Note: the PDK is modified. The flow below ran on ASAP7 with modified .lib files, in which the cells' delays, pin capacitances and power were randomly rescaled. The results are therefore not those of the original ASAP7. The other PDK files (.lef, .gds, wire RC) are unchanged.

==> src/rtl/bk_byte_serial_adder.sv <==
// rtl/bk_byte_serial_adder.sv - byte-serial adder driving an external 8-bit prefix carry network
module bk_byte_serial_adder #(
    parameter int NBYTES = 2
) (
    input  logic                  clk,
    input  logic                  rst,
    input  logic                  in_valid,
    output logic                  in_ready,
    input  logic [8*NBYTES-1:0]   a,
    input  logic [8*NBYTES-1:0]   b,
    input  logic                  cin,
    output logic                  out_valid,
    input  logic                  out_ready,
    output logic [8*NBYTES-1:0]   sum,
    output logic                  cout,
    output logic [7:0]            pn_p,
    output logic [7:0]            pn_g,
    output logic                  pn_cin,
    input  logic [7:0]            pn_gx,
    input  logic [7:0]            pn_px,
    output logic                  pn_err
);

    localparam int W  = 8 * NBYTES;
    localparam int KW = (NBYTES > 1) ? $clog2(NBYTES) : 1;
    localparam logic [KW-1:0] K_LAST = KW'(NBYTES - 1);

    typedef enum logic [1:0] {
        S_IDLE,
        S_RUN,
        S_DONE
    } state_t;

    state_t         state_q;
    logic [W-1:0]   a_q;
    logic [W-1:0]   b_q;
    logic [W-1:0]   sum_q;
    logic [KW-1:0]  k_q;
    logic           carry_q;
    logic           cout_q;
    logic           err_q;
    logic           in_ready_q;
    logic           out_valid_q;

    logic [7:0]     a_byte;
    logic [7:0]     b_byte;
    logic [7:0]     byte_sum_d;
    logic           carry_d;

    // bit 0 of the network's group generate carries no information: carry into bit 0 is pn_cin
    logic           unused_gx0;
    assign unused_gx0 = pn_gx[0];

    assign a_byte = a_q[8*k_q +: 8];
    assign b_byte = b_q[8*k_q +: 8];

    // propagate/generate of the current byte go out only while a byte is being processed
    always_comb begin
        pn_p   = 8'h00;
        pn_g   = 8'h00;
        pn_cin = 1'b0;
        if (state_q == S_RUN) begin
            pn_p   = a_byte ^ b_byte;
            pn_g   = a_byte & b_byte;
            pn_cin = carry_q;
        end
    end

    // byte sum uses our own propagate; the network only supplies the per-bit carries
    assign byte_sum_d = pn_p ^ {pn_gx[7:1], pn_cin};
    assign carry_d    = pn_g[7] | (pn_p[7] & pn_gx[7]);

    // control FSM with registered handshake outputs and result registers
    always_ff @(posedge clk) begin
        if (rst) begin
            state_q     <= S_IDLE;
            a_q         <= '0;
            b_q         <= '0;
            sum_q       <= '0;
            k_q         <= '0;
            carry_q     <= 1'b0;
            cout_q      <= 1'b0;
            err_q       <= 1'b0;
            in_ready_q  <= 1'b1;
            out_valid_q <= 1'b0;
        end else begin
            case (state_q)
                S_IDLE: begin
                    if (in_valid) begin
                        a_q        <= a;
                        b_q        <= b;
                        carry_q    <= cin;
                        k_q        <= '0;
                        in_ready_q <= 1'b0;
                        state_q    <= S_RUN;
                    end
                end
                S_RUN: begin
                    sum_q[8*k_q +: 8] <= byte_sum_d;
                    carry_q           <= carry_d;
                    if (pn_px != pn_p) begin
                        err_q <= 1'b1;
                    end
                    if (k_q == K_LAST) begin
                        cout_q      <= carry_d;
                        out_valid_q <= 1'b1;
                        state_q     <= S_DONE;
                    end else begin
                        k_q <= k_q + 1'b1;
                    end
                end
                S_DONE: begin
                    if (out_ready) begin
                        out_valid_q <= 1'b0;
                        in_ready_q  <= 1'b1;
                        state_q     <= S_IDLE;
                    end
                end
                default: begin
                    state_q <= S_IDLE;
                end
            endcase
        end
    end

    assign in_ready  = in_ready_q;
    assign out_valid = out_valid_q;
    assign sum       = sum_q;
    assign cout      = cout_q;
    assign pn_err    = err_q;

endmodule

==> config.mk <==
export PLATFORM = asap7
export DESIGN_NAME = bk_byte_serial_adder
export DESIGN_NICKNAME = d
export VERILOG_FILES = /design/src/rtl/bk_byte_serial_adder.sv
export SDC_FILE = /design/constraint.sdc
export NUM_CORES = 1
export LEC_CHECK = 0
export BUFFER_PORTS_ARGS = -buffer_cell BUFx2_ASAP7_75t_R
export CORE_ASPECT_RATIO = 0.7
export CORE_MARGIN = 1
export CORE_UTILIZATION = 48
export CORNER = TC
export CTS_CLUSTER_SIZE = 30
export DETAILED_ROUTE_END_ITERATION = 8
export PLACE_DENSITY_LB_ADDON = 0.2
export SETUP_SLACK_MARGIN = 30.0
export SLEW_MARGIN = 40
export SYNTH_ARGS = -nofsm -noshare
export SYNTH_HDL_FRONTEND = slang
export SYNTH_SLANG_ARGS = --single-unit
export TC_NLDM_LIB_FILES = /design/modified/asap7sc7p5t_AO_RVT_TT_nldm_211120.lib /design/modified/asap7sc7p5t_INVBUF_RVT_TT_nldm_220122.lib /design/modified/asap7sc7p5t_OA_RVT_TT_nldm_211120.lib /design/modified/asap7sc7p5t_SIMPLE_RVT_TT_nldm_211120.lib /design/modified/asap7sc7p5t_SEQ_RVT_TT_nldm_220123.lib
==> constraint.sdc <==
# times in ps, capacitances in fF
create_clock -name clk -period 340 [get_ports clk]
set_clock_uncertainty 20 [all_clocks]
set_input_delay 17 -clock clk [delete_from_list [all_inputs] [get_ports clk]]
set_output_delay 17 -clock clk [all_outputs]
set_load 1 [all_outputs]
==> asap7_excerpts/config.mk <==
# Excerpt of asap7/config.mk
# The design's config.mk overrides what is set with ?=.
export DONT_USE_CELLS          = *x1p*_ASAP7* *xp*_ASAP7*
export DONT_USE_CELLS          += SDF* ICG*
export IO_PLACER_H             ?= M4
export IO_PLACER_V             ?= M5
export PLACE_DENSITY ?= 0.60
export MIN_ROUTING_LAYER       ?= M2
export MIN_CLK_ROUTING_LAYER   ?= M4
export MAX_ROUTING_LAYER       ?= M7
==> asap7_excerpts/tech.lef <==
# Excerpt of asap7/lef/asap7_tech_1x_201209.lef
LAYER M1
  TYPE ROUTING ;
  DIRECTION VERTICAL ;
  PITCH 0.036 ;
  WIDTH 0.018 ;
END M1
LAYER M2
  TYPE ROUTING ;
  DIRECTION HORIZONTAL ;
  WIDTH 0.018 ;
  PITCH 0.045 0.036 ;
END M2
LAYER M3
  TYPE ROUTING ;
  DIRECTION VERTICAL ;
  PITCH 0.036 ;
  WIDTH 0.018 ;
END M3
LAYER M4
  TYPE ROUTING ;
  DIRECTION HORIZONTAL ;
  PITCH 0.048 ;
  WIDTH 0.024 ;
END M4
LAYER M5
  TYPE ROUTING ;
  DIRECTION VERTICAL ;
  PITCH 0.048 ;
  WIDTH 0.024 ;
END M5
LAYER M6
  TYPE ROUTING ;
  DIRECTION HORIZONTAL ;
  PITCH 0.064 ;
  WIDTH 0.032 ;
END M6
LAYER M7
  TYPE ROUTING ;
  DIRECTION VERTICAL ;
  PITCH 0.064 ;
  WIDTH 0.032 ;
  TYPE ROUTING ;
  DIRECTION VERTICAL ;
END M7
# Excerpt of asap7/lef/asap7sc7p5t_28_R_1x_220121a.lef
SITE asap7sc7p5t
  CLASS CORE ;
  SIZE 0.054 BY 0.270 ;
END asap7sc7p5t
==> asap7_excerpts/setRC.tcl <==
# Excerpt of asap7/setRC.tcl
# kohm/um and fF/um, for estimates until the routed wires are extracted.
set_layer_rc -layer M2 -resistance 4.62311E-02 -capacitance 1.84542E-01
set_layer_rc -layer M3 -resistance 3.63251E-02 -capacitance 1.53955E-01
set_layer_rc -layer M4 -resistance 2.03083E-02 -capacitance 1.89434E-01
set_layer_rc -layer M5 -resistance 1.93005E-02 -capacitance 1.71593E-01
set_layer_rc -layer M6 -resistance 1.18619E-02 -capacitance 1.76146E-01
set_layer_rc -layer M7 -resistance 1.25311E-02 -capacitance 1.47030E-01
set_wire_rc -signal -resistance 3.23151E-02 -capacitance 1.73323E-01
set_wire_rc -clock -resistance 5.13971E-02 -capacitance 1.44549E-01
==> asap7_excerpts/modified/cells.lib <==
/* modified .lib: these are not the original PDK's values */
/* An excerpt, not the whole library; the values are the modified ones that the flow read. Cells:
   for some kinds of gate, the type with the most instances after synthesis of the first run. It
   also covers part of the worst setup path after synthesis of the first run. Delay tables are given
   for some arcs of that path, cut to the rows and columns near its slews and loads. Of an arc's
   conditions, only those that set its delay on the path are kept. Further tables are examples, with
   their first few index points only. All files have the units and conditions of the first. Other
   cells, attributes and tables are omitted. */
/* /design/modified/asap7sc7p5t_AO_RVT_TT_nldm_211120.lib (modified) */
library (asap7sc7p5t_AO_RVT_TT_nldm_211120) {
  delay_model : table_lookup;
  capacitive_load_unit (1,ff);
  leakage_power_unit : "1pW";
  time_unit : "1ps";
  voltage_unit : "1V";
  nom_voltage : 0.7;
  lu_table_template (delay_template_7x7_x1) {
    variable_1 : input_net_transition;
    variable_2 : total_output_net_capacitance;
  }
  cell (AOI21x1_ASAP7_75t_R) {
    area : 0.11664;
    leakage_power () {
      value : 100.298;
    }
    pin (Y) {
      direction : output;
      function : "(!A1 * !B) + (!A2 * !B)";
      timing () {
        related_pin : "A1";
        timing_sense : negative_unate;
        timing_type : combinational;
        cell_rise (delay_template_7x7_x1) {
          index_1 ("5, 10, 20");
          index_2 ("0.36, 0.72");
          values ( \
            "7.07263, 8.3953", \
            "8.1522, 9.46232", \
            "9.76298, 11.3401" \
          );
        }
      }
    }
    pin (A1) {
      direction : input;
      capacitance : 1.52415;
    }
    pin (A2) {
      direction : input;
      capacitance : 1.31971;
    }
    pin (B) {
      direction : input;
      capacitance : 1.55409;
    }
  }
}
/* /design/modified/asap7sc7p5t_INVBUF_RVT_TT_nldm_220122.lib (modified) */
library (asap7sc7p5t_INVBUF_RVT_TT_nldm_211120) {
  lu_table_template (delay_template_7x7_x1) {
    variable_1 : input_net_transition;
    variable_2 : total_output_net_capacitance;
  }
  cell (BUFx2_ASAP7_75t_R) {
    area : 0.0729;
    leakage_power () {
      value : 124.148;
    }
    pin (Y) {
      direction : output;
      function : "A";
    }
    pin (A) {
      direction : input;
      capacitance : 0.539622;
    }
  }
  cell (BUFx6f_ASAP7_75t_R) {
    area : 0.1458;
    pin (Y) {
      direction : output;
      function : "A";
      timing () {
        related_pin : "A";
        timing_sense : positive_unate;
        timing_type : combinational;
        cell_fall (delay_template_7x7_x1) {
          index_1 ("10, 20");
          index_2 ("2.88, 5.76, 11.52");
          values ( \
            "13.7949, 15.5502, 18.4888", \
            "16.5831, 18.3135, 21.2524" \
          );
        }
      }
    }
    pin (A) {
      direction : input;
      capacitance : 1.2149;
    }
  }
  cell (INVx1_ASAP7_75t_R) {
    area : 0.04374;
    leakage_power () {
      value : 50.6472;
    }
    pin (Y) {
      direction : output;
      function : "!A";
    }
    pin (A) {
      direction : input;
      capacitance : 0.756312;
    }
  }
  cell (INVx6_ASAP7_75t_R) {
    area : 0.11664;
    pin (Y) {
      direction : output;
      function : "!A";
      timing () {
        related_pin : "A";
        timing_sense : negative_unate;
        timing_type : combinational;
        cell_fall (delay_template_7x7_x1) {
          index_1 ("40, 80, 160");
          index_2 ("5.76, 11.52, 23.04");
          values ( \
            "16.8289, 23.2791, 32.8268", \
            "22.0654, 31.0312, 44.1921", \
            "28.7203, 41.0083, 59.4509" \
          );
        }
      }
    }
    pin (A) {
      direction : input;
      capacitance : 4.24858;
    }
  }
}
/* /design/modified/asap7sc7p5t_OA_RVT_TT_nldm_211120.lib (modified) */
library (asap7sc7p5t_OA_RVT_TT_nldm_211120) {
  lu_table_template (delay_template_7x7_x1) {
    variable_1 : input_net_transition;
    variable_2 : total_output_net_capacitance;
  }
  power_lut_template (power_template_7x7_x1) {
    variable_1 : input_transition_time;
    variable_2 : total_output_net_capacitance;
  }
  cell (OA211x2_ASAP7_75t_R) {
    area : 0.11664;
    leakage_power () {
      value : 131.51;
    }
    pin (Y) {
      direction : output;
      function : "(A1 * B * C) + (A2 * B * C)";
      internal_power () {
        related_pin : "C";
        when : "(!A1 * A2 * B)";
        rise_power (power_template_7x7_x1) {
          index_1 ("5, 10, 20");
          index_2 ("1.44, 2.88, 5.76");
          values ( \
            "0.116769, 0.120604, 0.125505", \
            "0.115546, 0.119468, 0.124705", \
            "0.114675, 0.118296, 0.123218" \
          );
        }
      }
    }
    pin (A1) {
      direction : input;
      capacitance : 0.502735;
    }
    pin (A2) {
      direction : input;
      capacitance : 0.532415;
    }
    pin (B) {
      direction : input;
      capacitance : 0.405626;
    }
    pin (C) {
      direction : input;
      capacitance : 0.416588;
    }
  }
  cell (OA31x2_ASAP7_75t_R) {
    area : 0.2187;
    pin (Y) {
      direction : output;
      function : "(A1 * B1) + (A2 * B1) + (A3 * B1)";
      timing () {
        related_pin : "A3";
        timing_sense : positive_unate;
        timing_type : combinational;
        cell_fall (delay_template_7x7_x1) {
          index_1 ("10, 20, 40, 80");
          index_2 ("1.44, 2.88, 5.76");
          values ( \
            "33.1508, 37.8698, 45.6072", \
            "36.935, 41.6319, 49.3741", \
            "43.7743, 48.6091, 56.4215", \
            "52.9554, 57.8176, 65.8782" \
          );
        }
      }
    }
    pin (A1) {
      direction : input;
      capacitance : 0.908209;
    }
    pin (A2) {
      direction : input;
      capacitance : 0.912907;
    }
    pin (A3) {
      direction : input;
      capacitance : 1.09555;
    }
    pin (B1) {
      direction : input;
      capacitance : 0.516854;
    }
  }
}
/* /design/modified/asap7sc7p5t_SIMPLE_RVT_TT_nldm_211120.lib (modified) */
library (asap7sc7p5t_SIMPLE_RVT_TT_nldm_211120) {
  lu_table_template (delay_template_7x7_x1) {
    variable_1 : input_net_transition;
    variable_2 : total_output_net_capacitance;
  }
  power_lut_template (power_template_7x7_x1) {
    variable_1 : input_transition_time;
    variable_2 : total_output_net_capacitance;
  }
  cell (AND2x4_ASAP7_75t_R) {
    area : 0.1458;
    pin (Y) {
      direction : output;
      function : "(A * B)";
      timing () {
        related_pin : "A";
        timing_sense : positive_unate;
        timing_type : combinational;
        cell_fall (delay_template_7x7_x1) {
          index_1 ("20, 40, 80");
          index_2 ("2.88, 5.76");
          values ( \
            "33.4117, 37.6041", \
            "42.4516, 46.6409", \
            "55.2972, 59.9328" \
          );
        }
      }
    }
    pin (A) {
      direction : input;
      capacitance : 1.11487;
    }
    pin (B) {
      direction : input;
      capacitance : 1.07519;
    }
  }
  cell (AND3x1_ASAP7_75t_R) {
    area : 0.08748;
    leakage_power () {
      value : 94.7144;
    }
    pin (Y) {
      direction : output;
      function : "(A * B * C)";
    }
    pin (A) {
      direction : input;
      capacitance : 0.642833;
    }
    pin (B) {
      direction : input;
      capacitance : 0.602786;
    }
    pin (C) {
      direction : input;
      capacitance : 0.601996;
    }
  }
  cell (NAND2x1_ASAP7_75t_R) {
    area : 0.08748;
    leakage_power () {
      value : 82.112;
    }
    pin (Y) {
      direction : output;
      function : "(!A) + (!B)";
      timing () {
        related_pin : "A";
        timing_sense : negative_unate;
        timing_type : combinational;
        cell_rise (delay_template_7x7_x1) {
          index_1 ("5, 10, 20");
          index_2 ("0.72, 1.44");
          values ( \
            "13.3865, 17.2103", \
            "15.5993, 19.5487", \
            "20.3184, 24.1933" \
          );
        }
      }
      internal_power () {
        related_pin : "B";
        rise_power (power_template_7x7_x1) {
          index_1 ("5, 10");
          index_2 ("0.72, 1.44, 2.88");
          values ( \
            "0.139604, 0.145158, 0.149656", \
            "0.134112, 0.138463, 0.143496" \
          );
        }
      }
    }
    pin (A) {
      direction : input;
      capacitance : 1.00999;
    }
    pin (B) {
      direction : input;
      capacitance : 1.01014;
    }
  }
  cell (NOR2x1_ASAP7_75t_R) {
    area : 0.08748;
    leakage_power () {
      value : 69.7534;
    }
    pin (Y) {
      direction : output;
      function : "(!A * !B)";
      timing () {
        related_pin : "A";
        timing_sense : negative_unate;
        timing_type : combinational;
        cell_rise (delay_template_7x7_x1) {
          index_1 ("5, 10, 20");
          index_2 ("0.72, 1.44");
          values ( \
            "7.59685, 9.89336", \
            "8.8276, 11.1422", \
            "10.7817, 13.3573" \
          );
        }
      }
    }
    pin (A) {
      direction : input;
      capacitance : 1.29175;
    }
    pin (B) {
      direction : input;
      capacitance : 1.31216;
    }
  }
  cell (OR3x1_ASAP7_75t_R) {
    area : 0.08748;
    leakage_power () {
      value : 70.1384;
    }
    pin (Y) {
      direction : output;
      function : "(A) + (B) + (C)";
    }
    pin (A) {
      direction : input;
      capacitance : 0.621084;
    }
    pin (B) {
      direction : input;
      capacitance : 0.580715;
    }
    pin (C) {
      direction : input;
      capacitance : 0.581015;
    }
  }
  cell (OR4x1_ASAP7_75t_R) {
    area : 0.10206;
    pin (Y) {
      direction : output;
      function : "(A) + (B) + (C) + (D)";
      timing () {
        related_pin : "C";
        timing_sense : positive_unate;
        timing_type : combinational;
        cell_fall (delay_template_7x7_x1) {
          index_1 ("5, 10, 20, 40");
          index_2 ("0.72, 1.44, 2.88");
          values ( \
            "48.9234, 54.4503, 63.4482", \
            "50.3501, 55.8862, 64.8715", \
            "53.0994, 58.6563, 67.6172", \
            "58.3467, 63.8857, 72.8321" \
          );
        }
      }
    }
    pin (A) {
      direction : input;
      capacitance : 0.625984;
    }
    pin (B) {
      direction : input;
      capacitance : 0.579448;
    }
    pin (C) {
      direction : input;
      capacitance : 0.575166;
    }
    pin (D) {
      direction : input;
      capacitance : 0.595594;
    }
  }
  cell (XOR2x1_ASAP7_75t_R) {
    area : 0.17496;
    pin (Y) {
      direction : output;
      function : "(A * !B) + (!A * B)";
      timing () {
        related_pin : "B";
        timing_sense : positive_unate;
        timing_type : combinational;
        when : "!A";
        cell_fall (delay_template_7x7_x1) {
          index_1 ("5, 10");
          index_2 ("0.72, 1.44, 2.88");
          values ( \
            "29.2771, 31.9234, 36.2279", \
            "30.9978, 33.6535, 38.0178" \
          );
        }
      }
    }
    pin (A) {
      direction : input;
      capacitance : 1.91394;
    }
    pin (B) {
      direction : input;
      capacitance : 1.91845;
    }
  }
  cell (XOR2x2_ASAP7_75t_R) {
    area : 0.16038;
    leakage_power () {
      value : 256.046;
    }
    pin (Y) {
      direction : output;
      function : "(A * !B) + (!A * B)";
    }
    pin (A) {
      direction : input;
      capacitance : 1.16025;
    }
    pin (B) {
      direction : input;
      capacitance : 1.22476;
    }
  }
}
/* /design/modified/asap7sc7p5t_SEQ_RVT_TT_nldm_220123.lib (modified) */
library (asap7sc7p5t_SEQ_RVT_TT_nldm_220123) {
  lu_table_template (delay_template_7x7) {
    variable_1 : input_net_transition;
    variable_2 : total_output_net_capacitance;
  }
  power_lut_template (passive_power_template_7x1) {
    variable_1 : input_transition_time;
  }
  cell (DFFHQNx1_ASAP7_75t_R) {
    area : 0.2916;
    leakage_power () {
      value : 289.469;
    }
    pin (QN) {
      direction : output;
      function : "IQN";
      timing () {
        related_pin : "CLK";
        timing_sense : non_unate;
        timing_type : rising_edge;
        cell_rise (delay_template_7x7) {
          index_1 ("5, 10");
          index_2 ("5.76, 11.52");
          values ( \
            "91.2531, 120.797", \
            "93.417, 122.96" \
          );
        }
      }
    }
    pin (CLK) {
      direction : input;
      capacitance : 0.545946;
      internal_power () {
        when : "(!D * !QN)";
        fall_power (passive_power_template_7x1) {
          index_1 ("5, 10");
          values ( \
            "0.70582, 0.701598" \
          );
        }
      }
    }
    pin (D) {
      direction : input;
      capacitance : 0.642645;
    }
    ff (IQN,IQNN) {
      clocked_on : "CLK";
      next_state : "!D";
    }
  }
}
(results with the modified .lib)
### Use of the excerpt's cells after synthesis of the first run

Instances and area
* DFFHQNx1: number 56, area 16.330 um^2
* NAND2x1: number 54, area 4.724 um^2
* OA211x2: number 50, area 5.832 um^2
* BUFx2: number 22, area 1.604 um^2
* INVx1: number 22, area 0.962 um^2
* OR3x1: number 19, area 1.662 um^2
* XOR2x2: number 16, area 2.566 um^2
* AOI21x1: number 12, area 1.400 um^2
* AND3x1: number 7, area 0.612 um^2
* BUFx6f: number 2, area 0.292 um^2
* OA31x2: number 1, area 0.219 um^2
* XOR2x1: number 1, area 0.175 um^2
* AND2x4: number 1, area 0.146 um^2
* INVx6: number 1, area 0.117 um^2
* OR4x1: number 1, area 0.102 um^2
* NOR2x1: number 1, area 0.087 um^2
* types not in the excerpt (13): number 39, area 4.724 um^2
* all cells: number 305, area 41.553 um^2

### Slew, load and delay along the worst setup path after synthesis of the first run

No wires, ideal clock.

* kind: register to register
* launch clock arrival: 0.0 ps

Arc by arc
* DFFHQNx1: arc CLK->QN, edge in and out rise->rise, input transition 0.0 ps, load 7.62 fF, cell delay 98.6 ps, arrival at the output 98.6 ps
* INVx6: arc A->Y, edge in and out rise->fall, input transition 95.2 ps, load 6.60 fF, cell delay 24.7 ps, arrival at the output 123.3 ps
* AND2x4: arc A->Y, edge in and out fall->fall, input transition 29.6 ps, load 4.73 fF, cell delay 40.5 ps, arrival at the output 163.8 ps
* OA211x2: arc C->Y, edge in and out fall->fall, input transition 18.2 ps, load 1.21 fF, cell delay 54.3 ps, arrival at the output 218.1 ps
* BUFx6f: arc A->Y, edge in and out fall->fall, input transition 19.7 ps, load 4.46 fF, cell delay 17.4 ps, arrival at the output 235.6 ps
* XOR2x1: arc B->Y, edge in and out fall->fall, input transition 7.7 ps, load 0.58 fF, cell delay 29.7 ps, arrival at the output 265.3 ps
* OR4x1: arc C->Y, edge in and out fall->fall, input transition 13.2 ps, load 1.09 fF, cell delay 54.1 ps, arrival at the output 319.4 ps
* OA31x2: arc A3->Y, edge in and out fall->fall, input transition 22.7 ps, load 0.64 fF, cell delay 35.2 ps, arrival at the output 354.6 ps

* data arrival time: 354.6 ps
* data required time: 311.0 ps
* setup slack: -43.6 ps

(results with the modified .lib)
==> results of run 1 <==
-- sequential cells by signal, indices dropped and copies added (netlist names) --
name,flops
pn_err,1
in_ready,1
a_q,16
carry_q,1
sum,16
k_q,1
cout,1
b_q,16
state_q,2
out_valid,1
-- layout by cell type (no fill, tap or decap), drive strengths merged --
| cell type | synthesis | final |
|---|---|---|
| OR4 | 1 | 1 |
| OAI21 | 2 | 2 |
| NAND3 | 1 | 1 |
| AO22 | 4 | 4 |
| AND2 | 5 | 5 |
| BUF | 26 | 222 |
| AO21 | 8 | 8 |
| AND3 | 7 | 7 |
| OR3 | 19 | 19 |
| NOR2 | 1 | 1 |
| AND4 | 2 | 2 |
| NAND2 | 54 | 54 |
| XNOR2 | 10 | 10 |
| OA211 | 50 | 50 |
| INV | 24 | 27 |
| OR2 | 1 | 1 |
| OA31 | 1 | 1 |
| OA21 | 2 | 2 |
| XOR2 | 17 | 17 |
| AOI21 | 12 | 12 |
| AOI211 | 2 | 2 |
| DFFHQN | 56 | 56 |
-- layout make-up --
class / count / area, µm² / area share [%]
Clock inverter: 3 / 0.262 / 0.443
Tap cell: 56 / 1.63 / 2.76
Timing Repair Buffer: 217 / 17.1 / 28.9
Sequential cell: 56 / 16.3 / 27.6
Clock buffer: 5 / 0.510 / 0.862
Multi-Input combinational cell: 199 / 22.2 / 37.5
Inverter: 24 / 1.14 / 1.92
-- stage by stage --
stage / power, µW / area, µm²
3_5_place_dp: 418 / 51.6
6_report: 528 / 59.2
4_1_cts: 525 / 58.7
5_1_grt: 541 / 59.2
2_1_floorplan: 383 / 41.6
3_3_place_gp: 417 / 51.6
-- layer usage --
metal | track usage, % | wire length, µm | vias up | part of all wire [%]
M3 | 17.1 | 445 | 187 | 47
M5 | 2.95 | 44 | 0 | 4.7
M1 | - | - | 1430 | -
M4 | 3.46 | 72 | 57 | 7.6
M7 | 0 | 0 | - | 0
M2 | 20.5 | 384 | 1864 | 41
M6 | 0 | 0 | 0 | 0
-- cell families (layout without fill, tap and decap cells) --
| family | Yosys count | count (layout) | synth area share [%] |
|---|---|---|---|
| xor gates and xnor gates | 27 | 27 | 10.5 |
| DFF | 56 | 56 | 39.3 |
| and+or+nand+nor | 91 | 91 | 19.6 |
| AOI/OAI and AO/OA | 81 | 81 | 22.9 |
| buffers and inverters | 50 | 249 | 7.72 |
-- power by group --
group	internal, µW	total, µW	leakage [µW]	switching, µW
logic	76.8	146	0.0378	69.6
registers	266	280	0.0159	13.5
clock network	24.8	101	0.000847	76.5
total	368	528	0.0546	160
-- critical path: cells and delay by family (launching register included) --
| kind | cells | cell delay (ps) |
|---|---|---|
| and+or+nand+nor | 3 | 118 |
| DFF | 1 | 78 |
| xor gates and xnor gates | 1 | 57 |
| AOI/OAI and AO/OA | 1 | 39 |
| buffers and inverters | 1 | 27 |
-- repair_timing --
item                                   CTS  global route
hold buffers                            74             0
setup endpoints to repair               22            25
endpoints found under the hold margin   38             0
pin swaps                               13             4
gates resized for setup                  4             7
setup buffers                            7             4
-- worst paths after layout --
| kind | from | to | cells after the start |
|---|---|---|---|
| setup / recovery | k_q | sum[5] | 6 |
| hold / removal | out_ready | state_q[1] | 5 |
| setup reg to reg | k_q | sum[5] | 6 |
| hold reg to reg | sum[8] | sum[8] | 1 |
==> results by group, run 1 <==
STA
  • Worst hold margin: 1.28 ps
  • RSZ-0062 raised after global routing: true
  • Slew Limit Fails: 0
  • Final WS setup: -13.7 ps
  • Final hold vios: 0
  • Setup TNS: -92.8 ps
  • Max_slew headroom: ~74%
  • Slew @ Worst Pin: approximately 84 ps
  • Final worst-path cycle share: 104%
  • Final setup violation count: 14
  • Fmax: 2830 MHz
  • Minimum period implied by the final worst setup slack: roughly 350 ps

Placed design
  • Pre-CTS setup slack: -15.5 ps
  • Port Buffer Count: 88
  • DPL Wire Length: around 670 µm
  • Final RePlAce weighted congestion: approximately 0.54
  • Placed cell count: 467

Yosys
  • Synthesized Nets: around 360
  • Mapped cell area: 41.6 µm²
  • Seq/Total Area, Yosys: 39.3%
  • Most frequent cell after synthesis: DFFHQNx1
  • Post-synth cell types: 29
  • Synth area leaders: DFFHQNx1, OA211x2, NAND2x1, XOR2x2, OR3x1
  • Async set-reset flop share out of synthesis: 0%
  • Synth top area share: approximately 39%
  • Post-synth top area cell: DFFHQNx1
  • Yosys warning total: 1
  • Most common library cells after synthesis: DFFHQNx1, NAND2x1, OA211x2, BUFx2, INVx1
  • Syn Inst Count: about 300
  • Synthesized flop and latch total: 56
  • Avg Inst Size Synth: around 0.14 µm²
  • Primary FF master, synth: DFFHQNx1

Routing
  • Routed WL per cell: roughly 1.7 µm
  • Iter 0 DRT Violations: 65
  • Post-route ant nets: 0
  • Via-to-Cell Ratio: 6.32
  • Drc violations: 0
  • DR vias: between 3000 and 4000
  • WL final: around 950 µm
  • DR pass1 iterations: 4

Finish
  • Final std cells w/o fill: 560
  • Share of cells above drive strength 1: between 60 and 70%
  • N_diodes: 0
  • Synth-to-Final Area Change: 42.5%
  • # fillers: ~430
  • Post-layout util: 70.7%
  • Layout net count: approximately 560

Min path
  • Worst Hold Class: in2reg

Power and ir drop
  • Peak supply drop: around 4.1 mV
  • Leakage power: 0.0546 µW
  • Power Dens Cells: slightly below 9000 nW/µm²

Worst setup path
  • Slowest-stage cell, CP: DFFHQNx1
  • Worst EP required: about 350 ps
  • Worst Path Arrival: about 370 ps
  • Critical Path Fanout Max: 6
  • Crit path kind: reg2reg
  • Critical path cell sequence: INVx2 -> OR3x1 -> AND4x2 -> XNOR2x2 -> NAND2x1 -> OA211x2
  • R2R setup slack: -14 ps
  • Crit path launch type: register
  • Slowest stage delay, CP: 78 ps
  • Critical path endpoint category: register

GRT
  • Global-route usage over all layers: 9.00%
  • Vias in the first global route: 3428
  • First-pass GRT wire length: 1510 µm
  • Largest net degree at the start of global routing: between 60 and 70
  • GRT Residual Overflow: 0

CTS
  • CTS tree: done
  • Cts bufs inserted: 5
  • CTS root buffer: BUFx4
  • Clock Latency Late Sink: around 50 ps
  • Longest Clk Path Bufs: 2
  • CTS clk-pin slew, worst paths: around 28 ps
  • Clock Sinks: between 50 and 60
  • H-tree Lvls: 2

Floorplanning
  • DIE AREA: around 130 µm²
  • Ports: 90
  • FP Rows: 28
  • Die Wd: between 10 and 15 µm
  • Starting Density: 49.7%
  • Die height: 9.78 µm
  • CORE AREA: 83.7 µm²

Outcome
  • Status: complete, but fails checks
  • Failing checks: setup timing

Job
  • Max_cap viols: 0
Note: power is estimated with default switching activity, not from simulation.
==> run 2, diff against run 1 <==
--- a/config.mk
+++ b/config.mk
@@ -13,6 +13,7 @@
 export CTS_CLUSTER_SIZE = 30
 export DETAILED_ROUTE_END_ITERATION = 8
 export PLACE_DENSITY_LB_ADDON = 0.2
+export REMOVE_ABC_BUFFERS = 1
 export SETUP_SLACK_MARGIN = 30.0
 export SLEW_MARGIN = 40
 export SYNTH_ARGS = -nofsm -noshare
(results with the modified .lib)
==> run 2 against run 1 <==
Net effect: the run still ends with setup timing unresolved; maximum frequency up 0.73%; final area up 0.27%; die area unchanged; setup slack better by 2.6 ps; critical path depth up 1; highest routed layer unchanged.
==> results by group, run 2 (synthesis gave the netlist of run 1 again) <==
CTS
  • CTS tree: done
  • Clock Sinks: 56
  • CTS root buffer: BUFx4
  • Clock Latency Late Sink: 48 ps
  • CTS clk-pin slew, worst paths: around 25 ps
  • H-tree Lvls: 2
  • Cts bufs inserted: 5
  • Longest Clk Path Bufs: 2

Power and ir drop
  • Comb power frac: 28.2%
  • Sequential power share: between 50% and 60%
  • Internal: between 300 and 400 µW
  • Switching share of total power: 28.8%
  • Leakage power: between 0.05 and 0.06 µW
  • Power Dens Cells: around 9000 nW/µm²
  • Clock power frac: between 15 and 20%
  • P_sw: roughly 150 µW
  • Peak supply drop: around 4.2 mV

Floorplanning
  • DIE AREA: about 130 µm²
  • Ports: 90
  • Die height: about 9.8 µm
  • CORE AREA: 83.7 µm²
  • FP Rows: 28
  • Die Wd: between 10 and 15 µm
  • Starting Density: 49.7%

Worst setup path
  • Worst Path Arrival: 372 ps
  • R2R setup slack: -11 ps
  • Slowest stage delay, CP: 72 ps
  • Critical path cell sequence: BUFx3 -> INVx6 -> AND2x4 -> OA211x2 -> XOR2x2 -> OR4x1 -> OA31x2
  • Worst EP required: 361 ps
  • Crit path kind: reg2reg
  • Critical path's top delay family: compound AO/OA/AOI/OAI gates
  • Slowest-stage cell, CP: DFFHQNx1
  • WP buf/inv: 2
  • Critical Path Fanout Max: 5
  • Crit path launch type: register
  • Critical path endpoint category: register

STA
  • Final WS setup: -11.2 ps
  • Final hold vios: 0
  • Fmax: about 2800 MHz
  • Slew Limit Fails: 0
  • Minimum period implied by the final worst setup slack: between 300 and 400 ps
  • Final setup violation count: 7
  • Final worst-path cycle share: 103%
  • Slew @ Worst Pin: ~180 ps
  • Max_slew headroom: a little under half
  • RSZ-0062 raised after global routing: true

Finish
  • Synth-to-Final Area Change: 42.8%
  • # fillers: 462
  • Most common cell after layout, fill and taps aside: BUFx2
  • Post-layout util: a little under three quarters
  • Layout net count: between 500 and 600
  • Final std cells w/o fill: between 500 and 600
  • N_diodes: 0
  • Final instance area: 59.4 µm²
  • Share of cells above drive strength 1: roughly 64%
  • Most frequent cells in the layout: BUFx2, DFFHQNx1, NAND2x1

Routing
  • DR pass1 iterations: 3
  • DR vias: 3486
  • Via-to-Cell Ratio: 6.24
  • Post-route ant nets: 0
  • Iter 0 DRT Violations: between 70 and 80
  • Routed WL per cell: between 1.5 and 2 µm
  • WL final: roughly 930 µm
  • Drc violations: 0

GRT
  • GRT Residual Overflow: 0
  • First-pass GRT wire length: ~1500 µm
  • Global-route usage over all layers: ~8.8%
  • Vias in the first global route: between 3000 and 4000
  • Largest net degree at the start of global routing: between 60 and 70

Job
  • Max_cap viols: 0

Placed design
  • Port Buffer Count: 88
  • DPL Wire Length: roughly 640 µm
  • Placed cell areas: between 50 and 60 µm²
  • Placed cell count: around 460
  • Final RePlAce weighted congestion: roughly 0.55

Outcome
  • Failing checks: setup timing
  • Status: complete, but fails checks

Min path
  • Worst Hold Class: in2reg
## run 2: what timing repair did
action,in CTS,in global routing
endpoints found under the hold margin,38,0
setup endpoints to repair,19,29
gates resized for setup,6,7
setup buffers,6,6
hold buffers,75,0
pin swaps,10,9
## run 2: area by class of cell
type	instances	area, µm²	area share (%)
flip-flops and latches	56	16.3	27.5
multi-input cells	199	22.3	37.6
clock inverters	1	0.0875	0.147
repair buffers	216	17.1	28.8
well taps	56	1.63	2.75
inverters	24	1.14	1.92
clock buffers	7	0.729	1.23
## run 2: metrics by stage
| step | total power, µW | hold WS [ps] | worst slack [ps] | setup TNS, ps |
|---|---|---|---|---|
| final | 525 | 4.88 | -11.2 | -54.2 |
| after global routing | 537 | 4.12 | -19.4 | -153 |
| after CTS | 521 | 2.21 | -10.4 | -46.5 |
| after detailed placement | 417 | 15.6 | -15.0 | -101 |
| after global placement | 416 | 14.8 | -11.5 | -41.1 |
| after floorplan | 380 | -11.3 | -229 | -10362 |
## run 2: final timing paths
path,start,depth (start not counted),to
worst min-delay path,out_ready,5,state_q[1]
worst max register to register,state_q[0],7,pn_err
worst min register to register,sum[0],1,sum[0]
worst max-delay path,state_q[0],7,pn_err
## run 2: worst register-to-register path, stage by stage (launching register included)
cell	delay [ps]
DFFHQNx1	72
BUFx3	22
INVx6	10
AND2x4	30
OA211x2	61
XOR2x2	41
OR4x1	56
OA31x2	36
## run 2: metal layers
metal / vias up / part of all wire (%) / wire [µm] / global-route usage [%]
M1: 1428 / - / - / -
M2: 1800 / 42 / 390 / 21.4
M3: 212 / 44 / 409 / 15.9
M4: 46 / 9.2 / 85 / 2.73
M5: 0 / 4.3 / 40 / 2.91
M6: 0 / 0 / 0 / 0
M7: - / 0 / 0 / 0
## run 2: power groups by stage
stage	Sequential (µW)	Clock (µW)	Combinational (µW)
detailed placement	290	0	127
global route	281	102	155
floorplan	293	0	87.2
CTS	280	96.9	144
finish	280	96.8	148
global placement	290	0	126
==> run 3, diff against run 2 <==
--- a/config.mk
+++ b/config.mk
@@ -12,7 +12,7 @@
 export CORNER = TC
 export CTS_CLUSTER_SIZE = 30
 export DETAILED_ROUTE_END_ITERATION = 8
-export PLACE_DENSITY_LB_ADDON = 0.2
+export PLACE_DENSITY = 0.81
 export REMOVE_ABC_BUFFERS = 1
 export SETUP_SLACK_MARGIN = 30.0
 export SLEW_MARGIN = 40
(results with the modified .lib)
==> run 3 against run 2 <==
Net effect: the run still ends with setup timing unresolved; wire length up 1.2%; die area unchanged; worst hold slack about the same; utilization down 0.17 points; global-route usage up 0.31 points; critical path depth up 1; register-to-register slack about the same; flip-flop and latch count unchanged; critical path type unchanged; largest cell class unchanged.
==> results by group, run 3 (synthesis gave the netlist of run 1 again) <==
Outcome
  • Status: complete, but fails checks
  • Failing checks: setup timing

Finish
  • Most common cell after layout, fill and taps aside: BUFx2
  • Most frequent cells in the layout: BUFx2, DFFHQNx1, NAND2x1
  • N_diodes: 0
  • Layout net count: between 500 and 600
  • Final std cells w/o fill: 557
  • Share of cells above drive strength 1: a little under two thirds
  • # fillers: between 300 and 400
  • Seq. cell area: roughly 16 µm²
  • Multi-input gate area: ~22 µm²
  • Synth-to-Final Area Change: 42.5%

Worst setup path
  • Reg2reg end: pn_err
  • R2R setup slack: -11 ps
  • Worst-case reg-to-reg path depth: 8
  • Critical path endpoint category: register
  • Slowest-stage cell, CP: DFFHQNx1
  • Critical Path Fanout Max: 4
  • Worst EP required: about 350 ps
  • Worst Path Arrival: about 360 ps
  • Worst r2r src: k_q
  • Slowest stage delay, CP: 71 ps
  • Crit path kind: reg2reg
  • Crit path launch type: register
  • Critical path cell sequence: BUFx3 -> BUFx6f -> AND3x1 -> AOI21x1 -> AND4x2 -> XNOR2x2 -> NAND2x1 -> OA31x2

Routing
  • Routed WL per cell: between 1.5 and 2 µm
  • DR vias: 3558
  • Iter 0 DRT Violations: 67
  • DR pass1 iterations: 4
  • Via-to-Cell Ratio: between 6 and 7
  • Drc violations: 0
  • Post-route ant nets: 0
  • WL final: 937 µm

Min path
  • Worst Hold Class: in2reg
  • Hold Startpoint: out_ready
  • Hold Crit Endpoint: state_q[1]
  • Hold Crit Depth: 5

CTS
  • CTS root buffer: BUFx4
  • Clock Latency Late Sink: around 48 ps
  • Cts bufs inserted: 5
  • H-tree Lvls: 2
  • Longest Clk Path Bufs: 2
  • Clock Sinks: between 50 and 60
  • CTS tree: done
  • CTS clk-pin slew, worst paths: between 20 and 30 ps

Floorplanning
  • CORE AREA: roughly 84 µm²
  • Die height: slightly below 10 µm
  • Die Wd: around 13 µm
  • FP Rows: 28
  • Ports: 90
  • DIE AREA: 128 µm²
  • Starting Density: just under 50%

STA
  • Final hold vios: 0
  • RSZ-0062 raised after global routing: true
  • Slew @ Worst Pin: ~130 ps
  • Setup TNS: -38.2 ps
  • Final WS setup: -10.7 ps
  • Final worst-path cycle share: 103%
  • Max_slew headroom: around 60%
  • Worst hold margin: between 4 and 5 ps
  • Minimum period implied by the final worst setup slack: approximately 350 ps
  • Final setup violation count: 5
  • Fmax: around 2900 MHz
  • Slew Limit Fails: 0

GRT
  • Vias in the first global route: 3443
  • Global-route usage over all layers: 9.08%
  • Largest net degree at the start of global routing: between 60 and 70
  • GRT Residual Overflow: 0
  • First-pass GRT wire length: between 1500 and 2000 µm

Job
  • Max_cap viols: 0

Placed design
  • Final RePlAce weighted congestion: 0.563
  • DPL Wire Length: 663 µm
  • Pre-CTS setup slack: -16.5 ps
  • Placed cell count: between 400 and 500
  • Port Buffer Count: a little under 90

Power and ir drop
  • Peak supply drop: ~5.4 mV
  • Leakage power: 0.0548 µW
  • Power Dens Cells: 8740 nW/µm²
==> run 3: area by class of cell <==
class,instances,area share [%]
clock buffer,5,0.862
clock inverter,2,0.246
inverter,24,1.97
multi-input combinational,199,37.8
sequential,56,27.6
tap,56,2.76
timing repair buffer,215,28.8
==> run 3: metal layers <==
metal | wire (µm) | GRT usage, %
M6 | 0 | 0
M2 | 379 | 22.5
M4 | 108 | 2.79
M7 | 0 | 0
M5 | 38 | 2.69
M3 | 410 | 16.5
==> run 3: repair_timing <==
| action | CTS | global route |
|---|---|---|
| endpoints found under the setup margin | 18 | 30 |
| setup buffers | 12 | 1 |
| gates resized for setup | 10 | 3 |
| hold endpoints to repair | 38 | 0 |
| gates cloned | 0 | 0 |
| hold buffers | 75 | 0 |
| pin swaps | 16 | 5 |
==> run 3: worst max-delay path, delay by kind of cell (launching register included) <==
kind | cells | cell delay, ps
AOI/OAI and AO/OA | 2 | 53
buffers and inverters | 2 | 37
DFF | 1 | 71
xor gates and xnor gates | 1 | 54
and+or+nand+nor | 3 | 101
==> run 3: worst max path at each step <==
| stage | from | end | slack [ps] | depth (start not counted) |
|---|---|---|---|---|
| 6_report | k_q | pn_err | -11 | 8 |
| 5_1_grt | state_q[0] | pn_err | -19 | 7 |
| 3_3_place_gp | k_q | pn_err | -12 | 7 |
| 4_1_cts | k_q | pn_err | -12 | 8 |
| 3_5_place_dp | k_q | pn_err | -17 | 7 |
| 2_1_floorplan | state_q[1] | a_q[0] | -229 | 2 |
==> run 3: metrics by stage <==
stage | utilization (%) | total power, µW | cell area, µm²
after floorplan | - | 380 | 39.5
after global placement | 61.1 | 415 | 51.2
after detailed placement | 61.1 | 417 | 51.2
after CTS | 70.6 | 517 | 59.0
after global routing | 70.7 | 531 | 59.2
final | 70.7 | 517 | 59.2
==> run 3: power by group <==
group / switching, µW / internal [µW] / total [µW]
combinational: 70.2 / 77.4 / 148
clock: 67.7 / 22.3 / 90.0
sequential: 13.2 / 266 / 280
